==> config.mk <==
export PLATFORM = asap7
export DESIGN_NAME = machine_preloader
export DESIGN_NICKNAME = d
export VERILOG_FILES = /design/src/rtl/machine_preloader.sv
export SDC_FILE = /design/constraint.sdc
export NUM_CORES = 1
export LEC_CHECK = 0
export ABC_AREA = 1
export BUFFER_PORTS_ARGS = -buffer_cell BUFx2_ASAP7_75t_R
export CAP_MARGIN = 30
export CORE_MARGIN = 1
export CORE_UTILIZATION = 40
export CORNER = BC
export CTS_BUF_LIST = BUFx8_ASAP7_75t_R
export CTS_CLUSTER_DIAMETER = 20
export DETAILED_ROUTE_END_ITERATION = 6
export PLACE_DENSITY = 0.73
export RECOVER_POWER = 100
export SYNTH_ARGS = -nofsm -noshare
export SYNTH_HDL_FRONTEND = slang
export SYNTH_SLANG_ARGS = --single-unit
export TNS_END_PERCENT = 10
==> constraint.sdc <==
# times in ps, capacitances in fF
create_clock -name clk -period 430 [get_ports clk]
set_clock_uncertainty 20 [all_clocks]
set_input_delay 129 -clock clk [delete_from_list [all_inputs] [get_ports clk]]
set_output_delay 129 -clock clk [all_outputs]
set_load 2 [all_outputs]
==> src/rtl/machine_preloader.sv <==
// Command-driven preloader for the single-cycle machine: writes RF/memory words
// while the machine is held in reset, then releases it and counts run cycles until halt.
module machine_preloader #(
    parameter int          MAX_CYCLES = 64,
    parameter int          CYCLE_W    = 16,
    parameter logic [31:0] DATA_BASE  = 32'h4000,
    parameter int          DATA_WORDS = 4
) (
    input  logic               clk,
    input  logic               reset,
    input  logic               cmd_valid,
    output logic               cmd_ready,
    input  logic [1:0]         cmd_op,
    input  logic [31:0]        cmd_addr,
    input  logic [31:0]        cmd_data,
    output logic               rf_wr_en,
    output logic [4:0]         rf_wr_addr,
    output logic [31:0]        rf_wr_data,
    output logic               mem_wr_en,
    output logic [31:0]        mem_wr_addr,
    output logic [31:0]        mem_wr_data,
    output logic               cpu_reset,
    input  logic [31:0]        cpu_inst,
    output logic               done,
    output logic               timed_out,
    output logic               err,
    output logic [CYCLE_W-1:0] cycle_count
);

    // Handshake: a command transfers on a rising edge where cmd_valid && cmd_ready;
    // cmd_ready is high in LOAD and HALT and low for the whole of RUN.
    typedef enum logic [1:0] {
        LOAD = 2'd0,
        RUN  = 2'd1,
        HALT = 2'd2
    } state_t;

    localparam logic [1:0]         OP_REG   = 2'b00;
    localparam logic [1:0]         OP_MEM   = 2'b01;
    localparam logic [1:0]         OP_START = 2'b10;
    localparam logic [32:0]        MEM_LO   = {1'b0, DATA_BASE};
    localparam logic [32:0]        MEM_HI   = MEM_LO + 33'(DATA_WORDS);
    localparam logic [31:0]        LAST_CYC = 32'(MAX_CYCLES - 1);
    localparam logic [CYCLE_W-1:0] CNT_SAT  = '1;

    state_t               state, state_n;
    logic                 cmd_ready_n, rf_wr_en_n, mem_wr_en_n, cpu_reset_n;
    logic                 done_n, timed_out_n, err_n;
    logic [4:0]           rf_wr_addr_n;
    logic [31:0]          rf_wr_data_n, mem_wr_addr_n, mem_wr_data_n;
    logic [CYCLE_W-1:0]   cycle_count_n;
    logic                 accept, mem_in_range;
    logic [31:0]          count_ext;

    assign accept       = cmd_valid && cmd_ready;
    assign mem_in_range = ({1'b0, cmd_addr} >= MEM_LO) && ({1'b0, cmd_addr} < MEM_HI);
    assign count_ext    = 32'(cycle_count);

    always_ff @(posedge clk or posedge reset) begin
        if (reset) begin
            state       <= LOAD;
            cmd_ready   <= 1'b1;
            rf_wr_en    <= 1'b0;
            rf_wr_addr  <= '0;
            rf_wr_data  <= '0;
            mem_wr_en   <= 1'b0;
            mem_wr_addr <= '0;
            mem_wr_data <= '0;
            cpu_reset   <= 1'b1;
            done        <= 1'b0;
            timed_out   <= 1'b0;
            err         <= 1'b0;
            cycle_count <= '0;
        end else begin
            state       <= state_n;
            cmd_ready   <= cmd_ready_n;
            rf_wr_en    <= rf_wr_en_n;
            rf_wr_addr  <= rf_wr_addr_n;
            rf_wr_data  <= rf_wr_data_n;
            mem_wr_en   <= mem_wr_en_n;
            mem_wr_addr <= mem_wr_addr_n;
            mem_wr_data <= mem_wr_data_n;
            cpu_reset   <= cpu_reset_n;
            done        <= done_n;
            timed_out   <= timed_out_n;
            err         <= err_n;
            cycle_count <= cycle_count_n;
        end
    end

    always_comb begin
        state_n       = state;
        rf_wr_en_n    = 1'b0;
        rf_wr_addr_n  = rf_wr_addr;
        rf_wr_data_n  = rf_wr_data;
        mem_wr_en_n   = 1'b0;
        mem_wr_addr_n = mem_wr_addr;
        mem_wr_data_n = mem_wr_data;
        cpu_reset_n   = cpu_reset;
        done_n        = done;
        timed_out_n   = timed_out;
        err_n         = err;
        cycle_count_n = cycle_count;

        case (state)
            LOAD, HALT: begin
                if (accept) begin
                    case (cmd_op)
                        OP_REG: begin
                            // r0 is hard-wired in the machine, so writes to it are dropped quietly.
                            if (cmd_addr[31:5] != '0) begin
                                err_n = 1'b1;
                            end else if (cmd_addr[4:0] != 5'd0) begin
                                rf_wr_en_n   = 1'b1;
                                rf_wr_addr_n = cmd_addr[4:0];
                                rf_wr_data_n = cmd_data;
                            end
                        end
                        OP_MEM: begin
                            if (mem_in_range) begin
                                mem_wr_en_n   = 1'b1;
                                mem_wr_addr_n = cmd_addr;
                                mem_wr_data_n = cmd_data;
                            end else begin
                                err_n = 1'b1;
                            end
                        end
                        OP_START: begin
                            state_n       = RUN;
                            cpu_reset_n   = 1'b0;
                            cycle_count_n = '0;
                            done_n        = 1'b0;
                            timed_out_n   = 1'b0;
                        end
                        default: ;
                    endcase
                end
            end
            RUN: begin
                // A zero instruction wins over budget expiry on the same edge.
                if (cpu_inst == 32'h0) begin
                    state_n     = HALT;
                    cpu_reset_n = 1'b1;
                    done_n      = 1'b1;
                    timed_out_n = 1'b0;
                end else if (count_ext == LAST_CYC) begin
                    state_n     = HALT;
                    cpu_reset_n = 1'b1;
                    done_n      = 1'b1;
                    timed_out_n = 1'b1;
                end else if (cycle_count != CNT_SAT) begin
                    cycle_count_n = cycle_count + 1'b1;
                end
            end
            default: state_n = LOAD;
        endcase
    end

    assign cmd_ready_n = (state_n != RUN);

endmodule

==> asap7_excerpts/config.mk <==
# Some lines of asap7/config.mk
# The design's config.mk overrides what is set with ?=.
export DONT_USE_CELLS          = *x1p*_ASAP7* *xp*_ASAP7*
export DONT_USE_CELLS          += SDF* ICG*
export MIN_ROUTING_LAYER       ?= M2
export MIN_CLK_ROUTING_LAYER   ?= M4
export MAX_ROUTING_LAYER       ?= M7
==> asap7_excerpts/tech.lef <==
# Some lines of asap7/lef/asap7_tech_1x_201209.lef
LAYER M1
  TYPE ROUTING ;
  DIRECTION VERTICAL ;
  PITCH 0.036 ;
  WIDTH 0.018 ;
END M1
LAYER M2
  TYPE ROUTING ;
  DIRECTION HORIZONTAL ;
  WIDTH 0.018 ;
  PITCH 0.045 0.036 ;
END M2
LAYER M3
  TYPE ROUTING ;
  DIRECTION VERTICAL ;
  PITCH 0.036 ;
  WIDTH 0.018 ;
END M3
LAYER M4
  TYPE ROUTING ;
  DIRECTION HORIZONTAL ;
  PITCH 0.048 ;
  WIDTH 0.024 ;
END M4
LAYER M5
  TYPE ROUTING ;
  DIRECTION VERTICAL ;
  PITCH 0.048 ;
  WIDTH 0.024 ;
END M5
LAYER M6
  TYPE ROUTING ;
  DIRECTION HORIZONTAL ;
  PITCH 0.064 ;
  WIDTH 0.032 ;
END M6
LAYER M7
  TYPE ROUTING ;
  DIRECTION VERTICAL ;
  PITCH 0.064 ;
  WIDTH 0.032 ;
  TYPE ROUTING ;
  DIRECTION VERTICAL ;
END M7
# Some lines of asap7/lef/asap7sc7p5t_28_R_1x_220121a.lef
SITE asap7sc7p5t
  CLASS CORE ;
  SIZE 0.054 BY 0.270 ;
END asap7sc7p5t
==> asap7_excerpts/setRC.tcl <==
# Some lines of asap7/setRC.tcl
# Resistance in kohm and capacitance in fF, per um of wire. Final timing uses extracted values instead.
set_layer_rc -layer M2 -resistance 4.62311E-02 -capacitance 1.84542E-01
set_layer_rc -layer M3 -resistance 3.63251E-02 -capacitance 1.53955E-01
set_layer_rc -layer M4 -resistance 2.03083E-02 -capacitance 1.89434E-01
set_layer_rc -layer M5 -resistance 1.93005E-02 -capacitance 1.71593E-01
set_layer_rc -layer M6 -resistance 1.18619E-02 -capacitance 1.76146E-01
set_layer_rc -layer M7 -resistance 1.25311E-02 -capacitance 1.47030E-01
set_wire_rc -signal -resistance 3.23151E-02 -capacitance 1.73323E-01
set_wire_rc -clock -resistance 5.13971E-02 -capacitance 1.44549E-01
==> asap7_excerpts/cells.lib <==
/* Parts of the Liberty data used for synthesis and timing (excerpt, values as in the source). It
   holds, for a selection of cell families, the type with the most total area after synthesis (run
   1). It also covers part of the worst setup path after layout (run 1). Some of that path's arcs
   have their delay table, in full. Where several tables fit an arc's edges, the slowest sets its
   delay; tables that set no delay on this path are left out. All files have the units and
   conditions of the first. Other cells, attributes and tables are omitted. */
/* asap7/lib/NLDM/asap7sc7p5t_INVBUF_RVT_FF_nldm_220122.lib.gz */
library (asap7sc7p5t_INVBUF_RVT_FF_nldm_211120) {
  delay_model : table_lookup;
  capacitive_load_unit (1,ff);
  leakage_power_unit : "1pW";
  time_unit : "1ps";
  voltage_unit : "1V";
  nom_temperature : 0;
  nom_voltage : 0.77;
  operating_conditions (PVT_0P77V_0C) {
    process : 1;
    temperature : 0;
    voltage : 0.77;
  }
  cell (INVx1_ASAP7_75t_R) {
    area : 0.04374;
    leakage_power () {
      value : 32.6162;
    }
    pin (Y) {
      direction : output;
      function : "!A";
    }
    pin (A) {
      direction : input;
      capacitance : 0.683716;
      rise_capacitance : 0.683678;
      fall_capacitance : 0.683716;
    }
  }
}
/* asap7/lib/NLDM/asap7sc7p5t_OA_RVT_FF_nldm_211120.lib.gz */
library (asap7sc7p5t_OA_RVT_FF_nldm_211120) {
  lu_table_template (delay_template_7x7_x1) {
    variable_1 : input_net_transition;
    variable_2 : total_output_net_capacitance;
  }
  cell (OAI21x1_ASAP7_75t_R) {
    area : 0.11664;
    leakage_power () {
      value : 91.5746;
    }
    pin (Y) {
      direction : output;
      function : "(!A1 * !A2) + (!B)";
      timing () {
        related_pin : "B";
        timing_sense : negative_unate;
        timing_type : combinational;
        when : "(!A1 * A2)";
        cell_rise (delay_template_7x7_x1) {
          index_1 ("5, 10, 20, 40, 80, 160, 320");
          index_2 ("0.72, 1.44, 2.88, 5.76, 11.52, 23.04, 46.08");
          values ( \
            "4.5153, 5.54415, 7.57303, 11.4357, 19.1459, 34.3898, 64.7947", \
            "5.77036, 7.0775, 9.24196, 13.1404, 20.8487, 36.113, 66.6582", \
            "7.50921, 9.28714, 12.1151, 16.6274, 24.3531, 39.5391, 69.91", \
            "9.86958, 12.2873, 16.1448, 22.1334, 31.2917, 46.626, 77.0045", \
            "13.2078, 16.3835, 21.5228, 29.6533, 41.9807, 60.5372, 91.1939", \
            "17.9193, 22.0923, 29.0096, 39.9201, 56.6237, 81.5074, 118.539", \
            "24.5461, 30.0234, 39.1347, 53.7712, 76.0547, 110.118, 159.793" \
          );
        }
      }
    }
    pin (A1) {
      direction : input;
      capacitance : 1.23921;
      rise_capacitance : 1.23921;
      fall_capacitance : 1.22492;
    }
    pin (A2) {
      direction : input;
      capacitance : 1.07892;
      rise_capacitance : 1.07761;
      fall_capacitance : 1.07892;
    }
    pin (B) {
      direction : input;
      capacitance : 1.37889;
      rise_capacitance : 1.37827;
      fall_capacitance : 1.37889;
    }
  }
}
/* asap7/lib/NLDM/asap7sc7p5t_SIMPLE_RVT_FF_nldm_211120.lib.gz */
library (asap7sc7p5t_SIMPLE_RVT_FF_nldm_250407) {
  lu_table_template (delay_template_7x7) {
    variable_1 : input_net_transition;
    variable_2 : total_output_net_capacitance;
  }
  cell (NAND2x1_ASAP7_75t_R) {
    area : 0.08748;
    pin (Y) {
      direction : output;
      function : "(!A) + (!B)";
      timing () {
        related_pin : "B";
        timing_sense : negative_unate;
        timing_type : combinational;
        cell_fall (delay_template_7x7) {
          index_1 ("5, 10, 20, 40, 80, 160, 320");
          index_2 ("0.72, 1.44, 2.88, 5.76, 11.52, 23.04, 46.08");
          values ( \
            "5.07962, 6.60964, 9.56679, 15.401, 26.994, 50.1675, 96.4414", \
            "6.2146, 8.04685, 11.0664, 16.9149, 28.5445, 51.6913, 98.0291", \
            "7.52647, 9.95867, 13.8238, 19.9753, 31.6101, 54.7895, 101.113", \
            "9.01385, 12.2779, 17.3905, 25.3686, 37.7962, 60.9974, 107.375", \
            "10.4924, 14.7092, 21.5665, 32.2384, 48.427, 73.4517, 119.847", \
            "11.2839, 16.9624, 26.0131, 40.2937, 61.8858, 94.5008, 144.766", \
            "10.0819, 17.6799, 29.8127, 48.5209, 77.6413, 121.129, 186.739" \
          );
        }
      }
    }
    pin (A) {
      direction : input;
      capacitance : 1.07898;
      rise_capacitance : 1.07898;
      fall_capacitance : 1.04531;
    }
    pin (B) {
      direction : input;
      capacitance : 1.08055;
      rise_capacitance : 1.07894;
      fall_capacitance : 1.08055;
    }
  }
  cell (NAND3x1_ASAP7_75t_R) {
    area : 0.16038;
    cell_leakage_power : 109.163;
    leakage_power () {
      value : 109.163;
    }
    pin (Y) {
      direction : output;
      function : "(!A) + (!B) + (!C)";
    }
    pin (A) {
      direction : input;
      capacitance : 1.42068;
      rise_capacitance : 1.41627;
      fall_capacitance : 1.42068;
    }
    pin (B) {
      direction : input;
      capacitance : 1.38196;
      rise_capacitance : 1.38196;
      fall_capacitance : 1.33708;
    }
    pin (C) {
      direction : input;
      capacitance : 1.33341;
      rise_capacitance : 1.33341;
      fall_capacitance : 1.28371;
    }
  }
  cell (NOR2x1_ASAP7_75t_R) {
    area : 0.08748;
    cell_leakage_power : 45.8729;
    leakage_power () {
      value : 45.8729;
    }
    pin (Y) {
      direction : output;
      function : "(!A * !B)";
    }
    pin (A) {
      direction : input;
      capacitance : 1.08944;
      rise_capacitance : 1.05275;
      fall_capacitance : 1.08944;
    }
    pin (B) {
      direction : input;
      capacitance : 1.10419;
      rise_capacitance : 1.10419;
      fall_capacitance : 1.10223;
    }
  }
  cell (NOR2x2_ASAP7_75t_R) {
    area : 0.1458;
    pin (Y) {
      direction : output;
      function : "(!A * !B)";
      timing () {
        related_pin : "B";
        timing_sense : negative_unate;
        timing_type : combinational;
        cell_rise (delay_template_7x7) {
          index_1 ("5, 10, 20, 40, 80, 160, 320");
          index_2 ("1.44, 2.88, 5.76, 11.52, 23.04, 46.08, 92.16");
          values ( \
            "6.09016, 8.06951, 11.8775, 19.3542, 34.1921, 63.8194, 123.039", \
            "7.48035, 9.57951, 13.4041, 20.9057, 35.7729, 65.4195, 124.63", \
            "9.25752, 12.0381, 16.54, 24.08, 38.9748, 68.6449, 127.871", \
            "11.6423, 15.2468, 21.14, 30.3126, 45.4381, 75.0007, 134.34", \
            "14.76, 19.5049, 27.2185, 39.2934, 57.8292, 88.1072, 147.358", \
            "18.9692, 25.131, 35.1373, 51.0353, 75.4672, 112.901, 173.518", \
            "24.5708, 32.5985, 45.5831, 66.4232, 98.5469, 147.987, 223.113" \
          );
        }
      }
    }
    pin (A) {
      direction : input;
      capacitance : 2.10831;
      rise_capacitance : 2.03878;
      fall_capacitance : 2.10831;
    }
    pin (B) {
      direction : input;
      capacitance : 2.22658;
      rise_capacitance : 2.22658;
      fall_capacitance : 2.22236;
    }
  }
}
/* asap7/lib/NLDM/asap7sc7p5t_SEQ_RVT_FF_nldm_220123.lib */
library (asap7sc7p5t_SEQ_RVT_FF_nldm_220123) {
  cell (DFFASRHQNx1_ASAP7_75t_R) {
    area : 0.37908;
    leakage_power () {
      value : 190.671;
    }
    pin (QN) {
      direction : output;
      function : "IQN";
    }
    pin (CLK) {
      direction : input;
      capacitance : 0.503152;
      rise_capacitance : 0.503152;
      fall_capacitance : 0.502958;
    }
    pin (D) {
      direction : input;
      capacitance : 0.623429;
      rise_capacitance : 0.623429;
      fall_capacitance : 0.620511;
    }
    pin (RESETN) {
      direction : input;
      capacitance : 0.802909;
      rise_capacitance : 0.802909;
      fall_capacitance : 0.800303;
    }
    pin (SETN) {
      direction : input;
      capacitance : 1.16446;
      rise_capacitance : 1.16211;
      fall_capacitance : 1.16446;
    }
    ff (IQN,IQNN) {
      clear : "!SETN";
      clocked_on : "CLK";
      next_state : "!D";
      preset : "!RESETN";
    }
  }
}
Cells and area after synthesis (run 1), for the excerpt's cell types

Instances and area:

| cell             | number | total area (um2) |
|---|---|---|
| DFFASRHQNx1      | 126    | 47.764 |
| NAND3x1          | 86     | 13.793 |
| OAI21x1          | 93     | 10.848 |
| NAND2x1          | 85     | 7.436 |
| INVx1            | 138    | 6.036 |
| NOR2x1           | 51     | 4.461 |
| NOR2x2           | 7      | 1.021 |
| other types (25) | 139    | 14.653 |
| total            | 725    | 106.011 |

Worst setup path after layout (run 1), arc by arc

With extracted wires. A load is pins plus wire; the timer also models wire resistance, so a delay can differ from the table's value at that load.

Path kind: input-to-reg
Input arrival: 129.0 ps

Arcs:

| cell    | timing arc | edges      | input wire delay (ps) | slew at the input (ps) | fanout | load capacitance (fF) | arc delay (ps) | output arrival (ps) |
|---|---|---|---|---|---|---|---|---|
| BUFx2   | A->Y       | fall->fall | 0.1                   | 0.2                    | 4      | 4.85                  | 15.9           | 144.9 |
| OR4x1   | D->Y       | fall->fall | 1.4                   | 17.2                   | 1      | 1.19                  | 29.2           | 175.5 |
| NOR2x1  | A->Y       | fall->rise | 0.1                   | 12.4                   | 1      | 1.16                  | 9.7            | 185.4 |
| NAND2x1 | B->Y       | rise->fall | 0.1                   | 11.7                   | 1      | 2.26                  | 10.1           | 195.5 |
| NOR2x2  | B->Y       | fall->rise | 0.2                   | 14.1                   | 2      | 1.49                  | 8.3            | 203.9 |
| BUFx2   | A->Y       | rise->rise | 0.1                   | 10.1                   | 38     | 60.93                 | 85.5           | 289.5 |
| NAND3x1 | A->Y       | rise->fall | 23.1                  | 211.2                  | 1      | 1.69                  | 17.0           | 329.6 |
| OAI21x1 | B->Y       | fall->rise | 0.2                   | 38.5                   | 1      | 0.75                  | 9.8            | 339.7 |

Arrival: 339.7 ps
Required time: 441.3 ps
Path slack: 101.6 ps

==> results of run 1 <==
power groups by stage:
| stage | registers [mW] | logic [mW] | clock network (mW) |
|---|---|---|---|
| floorplan | 0.343 | 0.224 | 0 |
| global placement | 0.345 | 0.265 | 0 |
| detailed placement | 0.345 | 0.271 | 0 |
| CTS | 0.338 | 0.271 | 0.411 |
| global route | 0.337 | 0.277 | 0.425 |
| finish | 0.336 | 0.263 | 0.405 |
worst register-to-register path, delay by kind of cell (launching register included):
family	cells	stage delay [ps]
and+or+nand+nor	8	224
DFF	1	53
cells by family after synthesis:
kind of cell	count (synthesis)	synth area share
AO/OA/AOI/OAI	111	0.120
buffers and inverters	178	0.0943
flip-flops	126	0.451
other	1	0.000413
AND/OR/NAND/NOR	309	0.334
registers in the layout, summed over array words and instances (netlist names):
name	flops
err	1
cpu_reset	1
timed_out	1
rf_wr_data	32
mem_wr_en	1
state	2
rf_wr_en	1
rf_wr_addr	5
cmd_ready	1
mem_wr_addr	32
mem_wr_data	32
cycle_count	16
done	1
how the worst max path moves through the flow:
stage / endpoint / slack [ps] / cells after the start
after floorplan: cmd_ready$_DFF_PP1_ / 114 / 1
after global placement: cycle_count[5]$_DFFE_PP0P_ / 96 / 10
after detailed placement: cycle_count[5]$_DFFE_PP0P_ / 94 / 10
after CTS: cycle_count[12] / 130 / 2
after global routing: err$_DFFE_PP0P_ / 94 / 9
final: rf_wr_addr[2]$_DFFE_PP0P_ / 102 / 8
cell usage in the layout (no fill, tap or decap), types with 2 or more instances in the layout:
| master | count |
|---|---|
| AND2x2 | 34 |
| AND3x1 | 8 |
| AO21x1 | 5 |
| AOI21x1 | 9 |
| BUFx2 | 234 |
| BUFx3 | 2 |
| BUFx6f | 2 |
| BUFx8 | 19 |
| DFFASRHQNx1 | 126 |
| INVx1 | 141 |
| INVx2 | 4 |
| INVx3 | 3 |
| INVx4 | 4 |
| INVx5 | 4 |
| NAND2x1 | 88 |
| NAND2x2 | 9 |
| NAND3x1 | 86 |
| NOR2x1 | 51 |
| NOR2x2 | 7 |
| NOR3x1 | 2 |
| NOR3x2 | 3 |
| OA21x2 | 3 |
| OAI21x1 | 93 |
| OR2x2 | 3 |
| OR3x1 | 4 |
| OR4x1 | 12 |
| TIEHIx1 | 126 |
cell type report:
class | instances | area, um^2 | share of cell area
tie cells | 126 | 5.51 | 0.0413
multi-input cells | 420 | 48.0 | 0.360
inverters | 144 | 6.42 | 0.0481
repair buffers | 238 | 17.5 | 0.131
clock inverters | 13 | 1.28 | 0.00963
clock buffers | 19 | 3.32 | 0.0249
well taps | 118 | 3.44 | 0.0258
flip-flops and latches | 126 | 47.8 | 0.358
through the flow:
step / instances / power [mW] / cell area [um^2] / worst slack (ps) / utilization
after floorplan: 850 / 0.567 / 111 / 114 / -
after global placement: 1170 / 0.610 / 129 / 95.7 / 0.500
after detailed placement: 1171 / 0.616 / 129 / 93.7 / 0.501
after CTS: 1203 / 1.02 / 134 / 130 / 0.519
after global routing: 1204 / 1.04 / 133 / 94.3 / 0.516
final: 1204 / 1.00 / 133 / 102 / 0.516
synthesized netlist by cell type:
master	n	share of area
AND2x2	34	0.028
AND2x6	1	0.0017
AND3x1	8	0.0066
AND4x1	1	0.00096
AO21x1	5	0.0041
AOI21x1	9	0.0099
BUFx12f	2	0.0050
BUFx16f	1	0.0030
BUFx2	19	0.013
BUFx3	6	0.0050
BUFx4f	2	0.0022
BUFx5	1	0.0011
BUFx6f	3	0.0041
DFFASRHQNx1	126	0.45
INVx1	138	0.057
INVx2	4	0.0022
INVx4	1	0.00083
INVx5	1	0.00096
NAND2x1	85	0.070
NAND2x2	12	0.017
NAND3x1	86	0.13
NOR2x1	51	0.042
NOR2x2	7	0.0096
NOR3x1	2	0.0030
NOR3x2	3	0.0083
OA211x2	1	0.0011
OA21x2	3	0.0029
OAI21x1	93	0.10
OR2x2	3	0.0025
OR3x1	4	0.0033
OR4x1	12	0.012
TIEHIx1	1	0.00041
per-layer routing:
metal  up-vias  wire, um  global-route usage
M7           -         0                   0
M2        4013       870               0.199
M6           0         0                   0
M3         514      1080               0.159
M1        2815         -                   -
M4         117       267              0.0325
M5           0       119              0.0311
==> impl_metrics.tcl, run 1 <==
set metrics [dict create \
    cp.arrival_ps 340 \
    worstPathCellList "BUFx2 > OR4x1 > NOR2x1 > NAND2x1 > NOR2x2 > BUFx2 > NAND3x1 > OAI21x1" \
    cap_violations 0 \
    port_buffers 224 \
    cts.sinks 126 \
    cts_made_buffers 17 \
    vias_per_cell 6.20 \
    avgSynthCellArea_um2 0.146 \
    power.density_mw_per_mm2 7540 \
    p_clk_frac 0.403 \
    drt_first_iter_violations 156 \
    dp_hpwl_um 1800 \
    worstMarginPinSlew_ps 211 \
    io_pins 225 \
    htree_levels 4 \
    finalSetupTns_ps 0 \
    clock_path_buffers 2 \
    slew_viol_final 0 \
    cpMostUsedCell "BUFx2" \
    avgRoutedWirePerCell_um 1.94 \
    cts_tree "done" \
    cp_max_fo 38 \
    clock-root-buffer "BUFx8" \
    crit_family "buffers and inverters" \
    syn_area_um2 106 \
    power.switching_mw 0.387 \
    combPwrFrac 0.262 \
    grt_overflow 0 \
    holdCritStartpoint "err$_DFFE_PP0P_" \
    rows 59 \
    relSlewSlack 0.340 \
    grt_max_degree 62 \
    dr.pass1.iters 5 \
    timing.final.crit_share 0.764 \
    slowest_stage "BUFx2" \
    holdPathStages 1 \
    synthCells 725 \
    critical_path.startpoint "cmd_op[1]" \
    hold_viol_final 0 \
    vias 7459 \
    ctsHoldBuffers 0 \
    ant_nets 0 \
    fp.dieH_um 18.3 \
    fp.dieArea_um2 334 \
    first_global_vias 6933 \
    setup_violations 0 \
    synth_seq_cells 126 \
    crit_buf_inv 2 \
    n_fill_cell 1404 \
    path_class "in -> reg" \
    antenna_cells 0 \
    swShare 0.385 \
    hp-class "reg -> reg" \
    drc 0 \
    fmax_mhz 3040 \
    nets 1174 \
    yosys_warnings 1 \
    drive_above_1_share 0.308 \
    ir_drop_mv 3.29 \
    p_leak_nw 71.6 \
    synth_cell_types 32 \
    fin_worst_hold_slack_ps 17.6 \
    cts_resized 0 \
    yosysSeqAreaShare 0.451 \
    period_minus_slack_ps 328 \
    dieWidth_um 18.3 \
    rsz0062_at_grt "no" \
    clock_latency_ps 48 \
    track_usage 0.0853 \
    endpoint_kind "register" \
    cts_setup_buffers 0 \
    core_um2 258 \
    r2r_cells 8 \
    min_to "err$_DFFE_PP0P_" \
    syn_to_final_growth_pct 25.7 \
    rrSetupSlack_ps 118 \
    path_clk_slew_ps 12 \
    initial_core_util 0.411 \
    outcome "complete, no violations" \
    grt_pass1_wl_um 3680 \
    gp_congestion 0.523 \
    p_seq_frac 0.335 \
    timing.rr.start "cycle_count[0]$_DFFE_PP0P_" \
    critical-path-max-stage-delay_ps 85 \
    rr_endpoint "cycle_count[1]$_DFFE_PP0P_" \
    worst_setup_path_start_kind "input pin" \
    finalWirelength_um 2340 \
    p_int_mw 0.618 \
    required_ps 441 \
]
Note: power is estimated with default switching activity, not from simulation.
==> run 2: changes to the inputs <==
--- a/config.mk
+++ b/config.mk
@@ -5,7 +5,7 @@
 export SDC_FILE = /design/constraint.sdc
 export NUM_CORES = 1
 export LEC_CHECK = 0
-export ABC_AREA = 1
+export ABC_AREA = 0
 export BUFFER_PORTS_ARGS = -buffer_cell BUFx2_ASAP7_75t_R
 export CAP_MARGIN = 30
 export CORE_MARGIN = 1
@@ -14,7 +14,7 @@
 export CTS_BUF_LIST = BUFx8_ASAP7_75t_R
 export CTS_CLUSTER_DIAMETER = 20
 export DETAILED_ROUTE_END_ITERATION = 6
-export PLACE_DENSITY = 0.73
+export PLACE_DENSITY = 0.75
 export RECOVER_POWER = 100
 export SYNTH_ARGS = -nofsm -noshare
 export SYNTH_HDL_FRONTEND = slang
==> constraint.sdc (replaced) <==
# times in ps, capacitances in fF
create_clock -name clk -period 295 [get_ports clk]
set_clock_uncertainty 20 [all_clocks]
set_input_delay 88.5 -clock clk [delete_from_list [all_inputs] [get_ports clk]]
set_output_delay 88.5 -clock clk [all_outputs]
set_load 2 [all_outputs]
==> run 2 against run 1 <==
Compared with the run above: synthesized cell count fell by 21%; clock power grew 56%; via count decreased by 12%; non-clock buffer count rose by 16; hold slack gained 0.72 ps; routed wire length fell by 15%.
==> impl_metrics.tcl, run 2 <==
set metrics [dict create \
    finalWirelength_um 1980 \
    path_clk_slew_ps 14 \
    slowest_stage "DFFASRHQNx1" \
    port_buffers 224 \
    power.switching_mw 0.519 \
    synth-compound-area-share 0.137 \
    synth-xor-area-share 0 \
    vias 6585 \
    initial_core_util 0.408 \
    fmax_mhz 3510 \
    swShare 0.382 \
    path_class "reg -> reg" \
    antenna_cells 0 \
    drt-m2-wl_um 735 \
    top_regs "mem_wr_addr x32, mem_wr_data x32, rf_wr_data x32" \
    yosys_warnings 1 \
    cts_setup_buffers 0 \
    register_area_um2 47.8 \
    avgSynthCellArea_um2 0.147 \
    yosysMostFrequentCell "INVx1" \
    syn_area_um2 84.4 \
    clock-root-buffer "BUFx8" \
    grt_max_degree 40 \
    core_um2 207 \
    synth_top_cell_by_area "DFFASRHQNx1" \
    synth_top_flop_cell "DFFASRHQNx1" \
    synth_cell_types 34 \
    synth_comb_area_leader "simple AND/OR/NAND/NOR gates" \
    clock_path_buffers 2 \
    synth_simple_gate_area_share 0.197 \
    m3RoutedLength_um 850 \
    io_pins 225 \
    cts_tree "done" \
    grt_pass1_wl_um 3060 \
    track_usage 0.0894 \
    relSlewSlack 0.216 \
    cp.arrival_ps 307 \
    critical-path-max-stage-delay_ps 52 \
    design_area_um2 116 \
    p_leak_nw 61.0 \
    avgRoutedWirePerCell_um 1.86 \
    p_seq_frac 0.306 \
    synth_seq_cells 126 \
    dp_cells 1031 \
    setup_violations 0 \
    worstMarginPinSlew_ps 251 \
    yosys.area.top_type_share 0.566 \
    grt_overflow 0 \
    drive_above_1_share 0.470 \
    fp.dieArea_um2 273 \
    rrSetupSlack_ps 10 \
    worst_setup_path_start_kind "register" \
    final_util 0.559 \
    cp.depth 7 \
    holdPathStages 1 \
    ir_drop_mv 4.84 \
    crit_buf_inv 1 \
    cp_max_fo 18 \
    crit_family "simple AND/OR/NAND/NOR gates" \
    rsz0062_at_grt "no" \
    htree_levels 4 \
    hp-class "reg -> reg" \
    synth_async_sr_flop_share 1.00 \
    endpoint_kind "register" \
    worstPathCellList "OR5x1 > OR3x2 > OR5x1 > AO31x2 > NAND3x1 > BUFx6f > OAI22x1" \
    slew_viol_final 0 \
    required_ps 316 \
    first_global_vias 6285 \
    dieWidth_um 16.5 \
    synth_fa_ha_area_frac 0 \
    ant_nets 0 \
    syn_to_final_growth_pct 37.1 \
    ctsHoldBuffers 0 \
    hold_viol_final 0 \
    period_minus_slack_ps 285 \
    combPwrFrac 0.229 \
    layout_common_cells "241 x BUFx2, 136 x INVx1, 126 x DFFASRHQNx1, 126 x TIEHIx1, 74 x OA21x2" \
    gp_congestion 0.576 \
    synthTopCellsByArea "DFFASRHQNx1 57%, OA21x2 8.9%, INVx1 7.0%" \
    dr.pass1.iters 4 \
    fin_cells 1063 \
    p_clk_frac 0.465 \
    drc 0 \
    yosysSeqAreaShare 0.566 \
    outcome "complete, no violations" \
    n_fill_cell 1143 \
    cpMostUsedCell "OR5x1" \
    dp_hpwl_um 1510 \
    synthCells 573 \
    nets 1045 \
    rows 53 \
    place_area_um2 110 \
    ys_top_cells_by_count "136 x INVx1, 126 x DFFASRHQNx1, 74 x OA21x2" \
    final_common_cell "BUFx2" \
    cts_made_buffers 17 \
    power.density_mw_per_mm2 11700 \
    cts_resized 0 \
    clock_latency_ps 48 \
    cap_violations 0 \
    vias_per_cell 6.19 \
    timing.final.crit_share 0.967 \
    setup_ws_ps 9.81 \
    p_int_mw 0.838 \
    fp.dieH_um 16.5 \
    drt_first_iter_violations 101 \
    place_ws_ps -14.1 \
    multiInputGateArea_um2 28.1 \
    finalSetupTns_ps 0 \
    m4_length_um 276 \
    r2r_cells 7 \
    cts.sinks 126 \
]
## run 2: cell types whose count changed after synthesis, sizes merged, moves of 12 or more
cell | before | now
OAI21 | 93 | 4
NAND2 | 97 | 11
NAND3 | 86 | 1
OA21 | 3 | 74
NOR2 | 58 | 5
OR3 | 4 | 50
OR2 | 3 | 45
OAI22 | 0 | 12
## run 2: metal layers
layer	GRT usage	up-vias	part of all wire
M7	0	-	0
M6	0	0	0
M5	0.0322	0	0.060
M4	0.0437	126	0.14
M3	0.161	498	0.43
M2	0.207	3528	0.37
M1	-	2433	-
## run 2: cell families after synthesis
family          after synthesis
compound gates              105
simple gates                177
flops                       126
other cells                   1
buf+inv                     164
## run 2: worst register-to-register path: cells and delay by family, from the launching register on
kind | cells | stage delay [ps]
simple gates | 4 | 141
flops | 1 | 52
compound gates | 2 | 44
buf+inv | 1 | 22
## run 2: power groups by stage
stage,clock network (mW),logic [mW],registers [mW]
finish,0.631,0.311,0.415
global placement,0,0.316,0.424
detailed placement,0,0.318,0.424
global route,0.660,0.325,0.416
floorplan,0,0.233,0.426
CTS,0.638,0.319,0.415
## run 2: worst paths after layout
path                                          endpoint                        from
setup / recovery            cycle_count[2]$_DFFE_PP0P_  cycle_count[4]$_DFFE_PP0P_
hold / removal                   cpu_reset$_DFFE_PP1P_       cpu_reset$_DFFE_PP1P_
setup reg to reg            cycle_count[2]$_DFFE_PP0P_  cycle_count[4]$_DFFE_PP0P_
hold reg to reg                  cpu_reset$_DFFE_PP1P_       cpu_reset$_DFFE_PP1P_
max in group asynchronous  mem_wr_data[10]$_DFFE_PP0P_                       reset
min in group asynchronous    rf_wr_data[9]$_DFFE_PP0P_                       reset
## run 2: layout make-up
class                      instances  share of cell area
sequential                       126               0.413
timing repair buffer             254               0.164
inverter                         137              0.0519
tap                              106              0.0267
clock inverter                    15              0.0295
clock buffer                      17              0.0257
multi-input combinational        282               0.243
tie                              126              0.0476
## run 2: stage by stage
stage / total power [mW] / hold slack, ps
CTS: 1.37 / 18.3
detailed placement: 0.742 / 17.9
global route: 1.40 / 18.7
floorplan: 0.659 / 15.9
finish: 1.36 / 18.3
global placement: 0.740 / 17.8
==> run 3: changes to the inputs <==
--- a/config.mk
+++ b/config.mk
@@ -9,12 +9,12 @@
 export BUFFER_PORTS_ARGS = -buffer_cell BUFx2_ASAP7_75t_R
 export CAP_MARGIN = 30
 export CORE_MARGIN = 1
-export CORE_UTILIZATION = 40
+export CORE_UTILIZATION = 43
 export CORNER = BC
 export CTS_BUF_LIST = BUFx8_ASAP7_75t_R
 export CTS_CLUSTER_DIAMETER = 20
 export DETAILED_ROUTE_END_ITERATION = 6
-export PLACE_DENSITY = 0.75
+export PLACE_DENSITY = 0.79
 export RECOVER_POWER = 100
 export SYNTH_ARGS = -nofsm -noshare
 export SYNTH_HDL_FRONTEND = slang
==> run 3 against run 2 <==
Compared with the run above: clock-buffer cell count is the same; largest cell class unchanged; flip-flop and latch count is the same; highest routed layer unchanged; combinational power shrank 1%; non-clock buffer count is the same; core utilization grew 3.1 points; sequential power is essentially flat; die area shrank 6.1%.
==> impl_metrics.tcl, run 3 (synthesized netlist as in run 2, its figures left out) <==
set metrics [dict create \
    outcome "complete, no violations" \
    dieWidth_um 16.0 \
    setup_violations 0 \
    ctsHoldBuffers 0 \
    min_to "err$_DFFE_PP0P_" \
    dr.pass1.iters 4 \
    nets 1045 \
    worst_setup_path_start_kind "input pin" \
    top_regs "mem_wr_addr x32, mem_wr_data x32, rf_wr_data x32" \
    cp.arrival_ps 307 \
    slowest_stage "BUFx2" \
    slew_viol_final 0 \
    worstMarginPinSlew_ps 263 \
    required_ps 316 \
    cts_resized 0 \
    cts_setup_buffers 0 \
    cap_violations 0 \
    drive_above_1_share 0.469 \
    timing.rr.start "cycle_count[4]$_DFFE_PP0P_" \
    rsz0062_at_grt "no" \
    cts_tree "done" \
    relSlewSlack 0.177 \
    ant_nets 0 \
    syn_to_final_growth_pct 34.7 \
    drc 0 \
    port_buffers 224 \
    gp_congestion 0.568 \
    io_pins 225 \
    cts_made_buffers 17 \
    track_usage 0.0944 \
    vias_per_cell 6.18 \
    final_common_cell "BUFx2" \
    path_class "in -> reg" \
    grt_max_degree 42 \
    fmax_mhz 3500 \
    initial_core_util 0.438 \
    ir_drop_mv 4.32 \
    clock_path_buffers 2 \
    core_um2 193 \
    htree_levels 4 \
    critical-path-max-stage-delay_ps 46 \
    grt_overflow 0 \
    cts.sinks 126 \
    fp.dieH_um 16.0 \
    holdPathStages 1 \
    path_clk_slew_ps 13 \
    clock_latency_ps 48 \
    rr_endpoint "cycle_count[12]$_DFFE_PP0P_" \
    first_global_vias 6335 \
    antenna_cells 0 \
    vias 6549 \
    timing.final.crit_share 0.969 \
    finalWirelength_um 1980 \
    fp.dieArea_um2 256 \
    cp_max_fo 37 \
    n_fill_cell 1017 \
    final_util 0.591 \
    rrSetupSlack_ps 11 \
    r2r_cells 7 \
    period_minus_slack_ps 286 \
    finalSetupTns_ps 0 \
    endpoint_kind "register" \
    power.density_mw_per_mm2 11500 \
    grt_pass1_wl_um 3140 \
    layout_common_cells "243 x BUFx2, 137 x INVx1, 126 x DFFASRHQNx1, 126 x TIEHIx1, 74 x OA21x2" \
    p_leak_nw 60.4 \
    dp_hpwl_um 1520 \
    holdCritStartpoint "err$_DFFE_PP0P_" \
    drt_first_iter_violations 147 \
    worstPathCellList "BUFx2 > OR4x1 > OR4x1 > OR3x1 > OR3x1 > BUFx2 > OR2x2 > OA21x2" \
    hold_viol_final 0 \
    clock-root-buffer "BUFx8" \
    rows 51 \
    avgRoutedWirePerCell_um 1.87 \
    hp-class "reg -> reg" \
]
[run 3: routing by layer]
layer / up-vias / wire length, um / track usage
M1: 2432 / - / -
M4: 125 / 281 / 0.0452
M5: 0 / 104 / 0.0328
M2: 3470 / 703 / 0.216
M3: 522 / 886 / 0.174
M7: - / 0 / 0
M6: 0 / 0 / 0
[run 3: critical path, delay by kind of cell]
| family | cells | cell delay [ps] |
|---|---|---|
| buffers and inverters | 2 | 58 |
| AO/OA/AOI/OAI | 1 | 13 |
| AND/OR/NAND/NOR | 5 | 138 |
[run 3: how the worst max path moves through the flow]
stage / start / to / slack (ps) / cells after the start
final: cmd_op[1] / rf_wr_data[31]$_DFFE_PP0P_ / 9 / 8
after floorplan: cmd_op[1] / rf_wr_data[10]$_DFFE_PP0P_ / -14 / 9
after global placement: cpu_inst[4] / cycle_count[8]$_DFFE_PP0P_ / -17 / 7
after global routing: cmd_op[1] / rf_wr_data[4]$_DFFE_PP0P_ / 5 / 8
after detailed placement: cpu_inst[4] / cycle_count[8]$_DFFE_PP0P_ / -19 / 7
after CTS: cycle_count[4]$_DFFE_PP0P_ / cycle_count[8]$_DFFE_PP0P_ / 15 / 6
[run 3: final cells by class]
type / count / area [um^2] / share of cell area
multi-input cells: 282 / 28.2 / 0.248
tie cells: 126 / 5.51 / 0.0485
inverters: 137 / 5.99 / 0.0527
repair buffers: 254 / 18.7 / 0.165
well taps: 102 / 2.97 / 0.0262
clock inverters: 15 / 1.57 / 0.0138
flip-flops and latches: 126 / 47.8 / 0.420
clock buffers: 17 / 2.97 / 0.0262
[run 3: power breakdown]
part / total (mW) / switching [mW] / internal [mW]
clock network: 0.583 / 0.290 / 0.293
registers: 0.413 / 0.0166 / 0.397
logic: 0.307 / 0.178 / 0.129
[run 3: stage by stage]
stage | hold slack, ps | std cells | setup WS [ps] | area, um^2 | power (mW)
5_1_grt | 19.9 | 1059 | 4.93 | 114 | 1.35
2_1_floorplan | 15.9 | 698 | -14.5 | 89.9 | 0.659
3_5_place_dp | 17.6 | 1027 | -18.6 | 110 | 0.740
6_report | 18.6 | 1059 | 9.21 | 114 | 1.30
4_1_cts | 18.3 | 1059 | 14.7 | 115 | 1.32
3_3_place_gp | 17.5 | 1027 | -16.8 | 110 | 0.736
